[config.mk]
export PLATFORM = asap7
export DESIGN_NAME = toy_bus_req_fifo
export DESIGN_NICKNAME = d
export VERILOG_FILES = /design/src/rtl/toy_bus_req_fifo.sv
export SDC_FILE = /design/constraint.sdc
export NUM_CORES = 1
export LEC_CHECK = 0
export ABC_AREA = 1
export BUFFER_PORTS_ARGS = -buffer_cell BUFx2_ASAP7_75t_R
export CORE_AREA = 2 2 29.8 30
export CORNER = TC
export DETAILED_ROUTE_END_ITERATION = 7
export DIE_AREA = 0 0 31.8 32
export GPL_TIMING_DRIVEN = 0
export PLACE_DENSITY = 0.53
export SLEW_MARGIN = 40
export SYNTH_ARGS = -nofsm -noshare
export SYNTH_HDL_FRONTEND = slang
export SYNTH_SLANG_ARGS = --single-unit
[constraint.sdc]
# times in ps, capacitances in fF
create_clock -name clk -period 2000 [get_ports clk]
set_input_delay 400 -clock clk [delete_from_list [all_inputs] [get_ports clk]]
set_output_delay 400 -clock clk [all_outputs]
set_load 3 [all_outputs]
[src/rtl/toy_bus_req_fifo.sv]
// toy_bus_req_fifo: in-order request buffer between the LSU/debug arbiter and
// the target-side bus stage. in_rdy and out_vld come straight from flops, so
// out_rdy never reaches the arbiter combinationally.
module toy_bus_req_fifo #(
  parameter  int unsigned DEPTH = 4,
  localparam int unsigned CW    = $clog2(DEPTH) + 1
) (
  input  logic          clk,
  input  logic          rst,
  input  logic          in_vld,
  output logic          in_rdy,
  input  logic [31:0]   in_addr,
  input  logic [3:0]    in_strb,
  input  logic [31:0]   in_data,
  input  logic          in_opcode,
  input  logic [3:0]    in_src_id,
  input  logic [3:0]    in_tgt_id,
  output logic          out_vld,
  input  logic          out_rdy,
  output logic [31:0]   out_addr,
  output logic [3:0]    out_strb,
  output logic [31:0]   out_data,
  output logic          out_opcode,
  output logic [3:0]    out_src_id,
  output logic [3:0]    out_tgt_id,
  output logic [CW-1:0] count
);

  localparam int unsigned AW = $clog2(DEPTH);
  localparam int unsigned PW = 77;

  logic [PW-1:0] r_mem [DEPTH];
  logic [AW-1:0] r_wp;
  logic [AW-1:0] r_rp;
  logic [CW-1:0] r_count;
  logic          r_in_rdy;
  logic          r_out_vld;

  logic          w_push;
  logic          w_pop;
  logic [CW-1:0] w_count_nxt;
  logic [PW-1:0] w_in_payload;
  logic [PW-1:0] w_head;

  assign w_push       = in_vld & r_in_rdy;
  assign w_pop        = r_out_vld & out_rdy;
  assign w_in_payload = {in_addr, in_strb, in_data, in_opcode, in_src_id, in_tgt_id};
  assign w_head       = r_mem[r_rp];

  // Next occupancy: simultaneous push and pop cancel out.
  always_comb begin
    w_count_nxt = r_count;
    case ({w_push, w_pop})
      2'b10:   w_count_nxt = r_count + CW'(1);
      2'b01:   w_count_nxt = r_count - CW'(1);
      default: w_count_nxt = r_count;
    endcase
  end

  // Payload storage; the slot at wp is written on every accepted push.
  always_ff @(posedge clk or posedge rst) begin
    if (rst) begin
      for (int i = 0; i < int'(DEPTH); i++) begin
        r_mem[i] <= '0;
      end
    end else if (w_push) begin
      r_mem[r_wp] <= w_in_payload;
    end
  end

  // Pointers wrap naturally since DEPTH is a power of two.
  always_ff @(posedge clk or posedge rst) begin
    if (rst) begin
      r_wp <= '0;
      r_rp <= '0;
    end else begin
      if (w_push) r_wp <= r_wp + AW'(1);
      if (w_pop)  r_rp <= r_rp + AW'(1);
    end
  end

  // Occupancy plus flag flops precomputed from next occupancy.
  always_ff @(posedge clk or posedge rst) begin
    if (rst) begin
      r_count   <= '0;
      r_in_rdy  <= 1'b1;
      r_out_vld <= 1'b0;
    end else begin
      r_count   <= w_count_nxt;
      r_in_rdy  <= (w_count_nxt != CW'(DEPTH));
      r_out_vld <= (w_count_nxt != CW'(0));
    end
  end

  assign in_rdy     = r_in_rdy;
  assign out_vld    = r_out_vld;
  assign count      = r_count;
  assign out_addr   = w_head[76:45];
  assign out_strb   = w_head[44:41];
  assign out_data   = w_head[40:9];
  assign out_opcode = w_head[8];
  assign out_src_id = w_head[7:4];
  assign out_tgt_id = w_head[3:0];

endmodule

==> flow_summary.ini, run 1 <==
[outcome]
status = complete, no violations

[sta]
finalSetupViolCount = 0
fin_crit_ps = 773.3
whs_ps = 74.97
max_freq_mhz = 1293
post-route-period-util_pct = 38.66
layout_setup_ws_ps = 1227
relSlewSlack_pct = 77.67
finClkSkew_ps = 7.873
rsz0062_at_grt = no
worst_slew_pin_slew_ps = 71.45
hold_viol = 0
setup-tns-final_ps = 0
maxSlewViolCount = 0

[cells_and_area]
regArea_um2 = 120.2
finalCoreUtilization_pct = 35.66
design_area_um2 = 274.7
areaGrowthSynthToFinish_pct = 19.55
final_cells = 2262
diodes = 0
multiInputGateArea_um2 = 94.87
final_cell_mix = AO21x1 (377), DFFASRHQNx1 (317), TIEHIx1 (317)
fillCellCount = 3687
final_layout_size_suffix_gt1_share_pct = 29.14
fin_nets = 2072
final_common_cell = AO21x1

[cts]
cts-root-buf = BUFx8
clk_pin_slew_worst_paths_ps = 16
worstSkewPairLatency_ps = 91
cts_sinks = 317
cts_tree = done
post-cts-setup-buffer-count = 0
clockBufferDepth = 3
htree_levels = 1
post_cts_resize_count = 0
cts_buffers = 20
cts_hold_buf = 0

[synthesis]
synthCells = 1481
ys_ff_latch = 317
netlist_top_cells_area = DFFASRHQNx1 (52%), AO21x1 (14%), NOR2x1 (12%), AO21x2 (11%), BUFx6f (3.6%)
synth_top_area_share_pct = 52.29
seq_area_frac_synth_pct = 52.29
synth-xor-area-share_pct = 0.5646
synth_comb_area_leader = compound AO/OA/AOI/OAI gates
syn_area_per_cell_um2 = 0.1552
synth_compound_area_share_pct = 25.12
synthDistinctLibCells = 23
yosysTopAreaCell = DFFASRHQNx1
synthSimpleGateAreaFrac_pct = 15.59
synth_fa_ha_area_share_pct = 0
yosysWarnings = 1
netlist_area_um2 = 229.8

[worst_setup_path]
reg2reg_depth = 6
worstPathArrival_ps = 373
r2r_slack_ps = 1728
r2r_start = in_rdy
cp_data_required_time_ps = 1600
worst-path-max-fanout = 10
critical_path_class = register to primary output
rr_endpoint = r_mem[190]
worstSetupStartpointType = register
endpoint_kind = primary output

[die]
io_pins = 163
floorplan.initialDensity_pct = 29.83
floorplan.rows = 103
dieArea_um2 = 1018
core_area_um2 = 770.4
die_w_um = 31.80
fp.dieH_um = 32

[route]
viasPerCell = 7.039
wl_m3_um = 2990
vias = 15920
wl_m2_um = 2383
wl_per_cell_um = 2.757
route.detailed.drc = 0
dr_wl_m4_um = 627
drt_iter0_drc = 309
wirelength_um = 6236
ant_nets = 0
drtPass1Iterations = 5

[placement]
place_inst = 2227
pre_cts_slack_ps = 1318
hpwl_um = 4311
detailed_place.area_um2 = 266.2
port_buffers = 162
gp_congestion = 0.5485

[power]
fin_total_pwr_mw = 1.184
p_leak_nw = 181.1
p_sw_mw = 0.4549
sequentialPowerShare_pct = 32.8
combPwrFrac_pct = 54.4
intPower_mw = 0.7293
p_clk_share_pct = 12.8
p_per_area_nw_per_um2 = 4311
ir_drop_mv = 1.073
switching_share_pct = 38.41

[worst_hold_path]
hold_class = register to register
worstHoldPathCells = 2
hp-start = r_mem[214]
min_to = r_mem[214]

[grt]
gr-total-overflow = 0
grt_start_max_net_pins = 36
grt_pass1_vias = 14470
track_usage_pct = 7.139
grt_pass1_wl_um = 9110

[flow_run]
max-cap-violations = 0
power by group through the flow:
stage	combinational [mW]	sequential (mW)	clock (mW)
2_1_floorplan	0.514	0.389	0
3_3_place_gp	0.644	0.396	0
3_5_place_dp	0.649	0.392	0
4_1_cts	0.652	0.389	0.155
5_1_grt	0.676	0.394	0.161
6_report	0.644	0.389	0.152
synth_stat cells:
library cell and n:
AND2x2 1, NAND2x2 2, BUFx12f 6, XOR2x1 1
NOR2x2 1, TIEHIx1 1, BUFx4f 2, XOR2x2 7
INVx1 7, AO21x1 377, NAND3x1 3, NOR2x1 311
AOI21x1 1, BUFx3 10, DFFASRHQNx1 317, BUFx6f 56
NAND2x1 83, BUFx2 45, AND3x1 3, INVx2 5
AND3x2 1, OAI22x1 1, AO21x2 240
critical path, cell delays in order (launching register included):
cell and delay [ps]:
DFFASRHQNx1 61, BUFx2 42, BUFx2 49, BUFx2 45
AO21x1 31, NAND2x1 17, BUFx2 28
cell families after synthesis:
group                     after synthesis
AOI/OAI and AO/OA                     619
xor gates and xnor gates                8
buffers and inverters                 131
DFF                                   317
other                                   1
and+or+nand+nor                       405
state kept, by name, summed over array words and instances (netlist names):
signal   flops
r_rp         2
r_mem      308
in_rdy       1
count        3
r_wp         2
out_vld      1
metal layers:
layer | track usage (%) | vias up
M7 | 0 | -
M6 | 0 | 0
M5 | 1.805 | 2
M4 | 2.189 | 140
M3 | 14.26 | 927
M2 | 16.66 | 9203
M1 | - | 5650
how the worst max path moves through the flow:
stage                 start      endpoint  slack (ps)  cells after the start
detailed placement  r_rp[1]  out_data[25]        1318                      6
global route        r_rp[1]   out_data[6]        1206                      6
floorplan               rst        in_rdy         398                      1
CTS                 r_rp[1]  out_data[25]        1215                      6
finish              r_rp[1]  out_data[29]        1227                      6
global placement        rst        in_rdy          14                      2
layout make-up:
class	count	area share [%]
Timing Repair Buffer	172	5.466
Inverter	12	0.2335
Clock inverter	3	0.1751
Clock buffer	32	2.924
Sequential cell	317	43.74
Multi-Input combinational cell	1032	34.53
Buffer	119	5.142
Tie cell	317	5.047
Tap cell	258	2.738
No activity file was read; power rests on OpenSTA's default activity.
==> run 2, diff against run 1 <==
--- a/config.mk
+++ b/config.mk
@@ -12,7 +12,7 @@
 export DETAILED_ROUTE_END_ITERATION = 7
 export DIE_AREA = 0 0 31.8 32
 export GPL_TIMING_DRIVEN = 0
-export PLACE_DENSITY = 0.53
+export PLACE_DENSITY = 0.54
 export SLEW_MARGIN = 40
 export SYNTH_ARGS = -nofsm -noshare
 export SYNTH_HDL_FRONTEND = slang
==> constraint.sdc (replaced) <==
# times in ps, capacitances in fF
create_clock -name clk -period 710 [get_ports clk]
set_input_delay 142 -clock clk [delete_from_list [all_inputs] [get_ports clk]]
set_output_delay 142 -clock clk [all_outputs]
set_load 3 [all_outputs]
==> run 2 against run 1 <==
Effect of this change: clock skew down 0.19 ps; register-to-register slack lost 1300 ps; via count down 0.27%; global-route usage fell by 0.074 points; first-iteration DRC count rose by 27%; count of clock-buffer cells in the layout decreased by 1; critical path type unchanged; hold slack worse by 11 ps; die area unchanged; worst setup slack got worse by 1000 ps; critical path depth unchanged.
==> flow_summary.ini, run 2 (synthesis gave the netlist of run 1 again) <==
[worst_setup_path]
crit_slowest_cell = DFFASRHQNx1
r2r_start = in_rdy
cp_data_required_time_ps = 568
setup.worst_path.start = r_rp[1]
slowest_delay_ps = 60
endpoint_kind = primary output
crit_top_cell = BUFx2
reg2reg_depth = 6
worstSetupStartpointType = register
rr_endpoint = r_mem[293]
critical_path_class = register to primary output
path_buf_inv = 4
crit_chain = BUFx2 -> BUFx2 -> BUFx2 -> AO21x1 -> NAND2x1 -> BUFx2
worstPathArrival_ps = 374
r2r_slack_ps = 437
cp_top_family = buffers and inverters
worst-path-max-fanout = 10

[cts]
cts_sinks = 317
post_cts_resize_count = 0
cts_buffers = 20
post-cts-setup-buffer-count = 0
cts-root-buf = BUFx8
htree_levels = 1
clockBufferDepth = 3
worstSkewPairLatency_ps = 92
cts_hold_buf = 0
clk_pin_slew_worst_paths_ps = 16
cts_tree = done

[cells_and_area]
finalCoreUtilization_pct = 35.49
final_layout_size_suffix_gt1_share_pct = 28.96
final_common_cell = AO21x1
diodes = 0
largest_reg_flops = 308
fin_nets = 2066
final_cell_mix = AO21x1 (377), DFFASRHQNx1 (317), TIEHIx1 (317)
areaGrowthSynthToFinish_pct = 18.96
final_cells = 2257
top_register = r_mem
fillCellCount = 3692

[placement]
hpwl_um = 4231
place_inst = 2221
gp_congestion = 0.5487
port_buffers = 162

[power]
p_leak_nw = 179.0
p_per_area_nw_per_um2 = 12190
ir_drop_mv = 2.623

[flow_run]
max-cap-violations = 0

[sta]
whs_ps = 63.93
fin_crit_ps = 515.9
setup-tns-final_ps = 0
post-route-period-util_pct = 72.66
maxSlewViolCount = 0
finalSetupViolCount = 0
worst_slew_pin_slew_ps = 163.6
hold_viol = 0
finClkSkew_ps = 7.680
relSlewSlack_pct = 48.87
max_freq_mhz = 1938
rsz0062_at_grt = no

[route]
drt_iter0_drc = 393
ant_nets = 0
wirelength_um = 6183
drtPass1Iterations = 4
viasPerCell = 7.035
wl_per_cell_um = 2.739
route.detailed.drc = 0
vias = 15880

[grt]
grt_pass1_vias = 14380
track_usage_pct = 7.065
grt_pass1_wl_um = 9044
gr-total-overflow = 0
grt_start_max_net_pins = 81

[die]
floorplan.initialDensity_pct = 29.83
floorplan.rows = 103
fp.dieH_um = 32
io_pins = 163
dieArea_um2 = 1018
die_w_um = 31.80
core_area_um2 = 770.4

[worst_hold_path]
hold_class = input port to async pin

[outcome]
status = complete, no violations
==> run 2: changes by cell type in the layout (fill, tap and decap cells not counted) <==
cell	before	now
BUFx8	7	6
INVx3	1	3
INVx4	2	0
INVx11	0	1
BUFx16f	28	18
BUFx24	0	4
INVx6	0	1
==> run 2: layout make-up <==
type,instances,area [µm²],share of cell area (%)
Sequential cell,317,120.2,43.96
Clock inverter,5,0.6561,0.2400
Tap cell,258,7.523,2.752
Buffer,119,14.13,5.168
Tie cell,317,13.87,5.072
Timing Repair Buffer,166,13.56,4.960
Clock buffer,31,7.859,2.875
Multi-Input combinational cell,1032,94.87,34.70
Inverter,12,0.7436,0.2720
==> run 2: power breakdown <==
| group | internal, mW | switching (mW) | leakage, nW |
|---|---|---|---|
| registers | 0.908 | 0.188 | 54.5 |
| logic | 0.908 | 0.899 | 112 |
| clock network | 0.233 | 0.196 | 12.6 |
==> run 2: how the worst max path moves through the flow <==
stage / to / slack, ps / cells after the start
2_1_floorplan: in_rdy / 164 / 1
4_1_cts: out_data[26] / 186 / 6
3_5_place_dp: out_data[26] / 289 / 6
5_1_grt: out_data[26] / 175 / 6
3_3_place_gp: in_rdy / 41 / 2
6_report: out_data[5] / 194 / 6
==> run 2: stage by stage <==
step | instance area [µm²] | setup WS (ps) | power, mW
6_report | 273.4 | 194.1 | 3.332
5_1_grt | 273.4 | 174.5 | 3.463
4_1_cts | 273.4 | 186.3 | 3.362
3_5_place_dp | 264.9 | 288.8 | 2.928
3_3_place_gp | 263.0 | 41.05 | 2.920
2_1_floorplan | 243.7 | 163.8 | 2.535
==> run 2: per-layer routing <==
metal | routed length (µm) | track usage, %
M7 | 0 | 0
M6 | 0 | 0
M5 | 249 | 1.978
M4 | 542 | 1.659
M3 | 2916 | 13.69
M2 | 2475 | 17.30
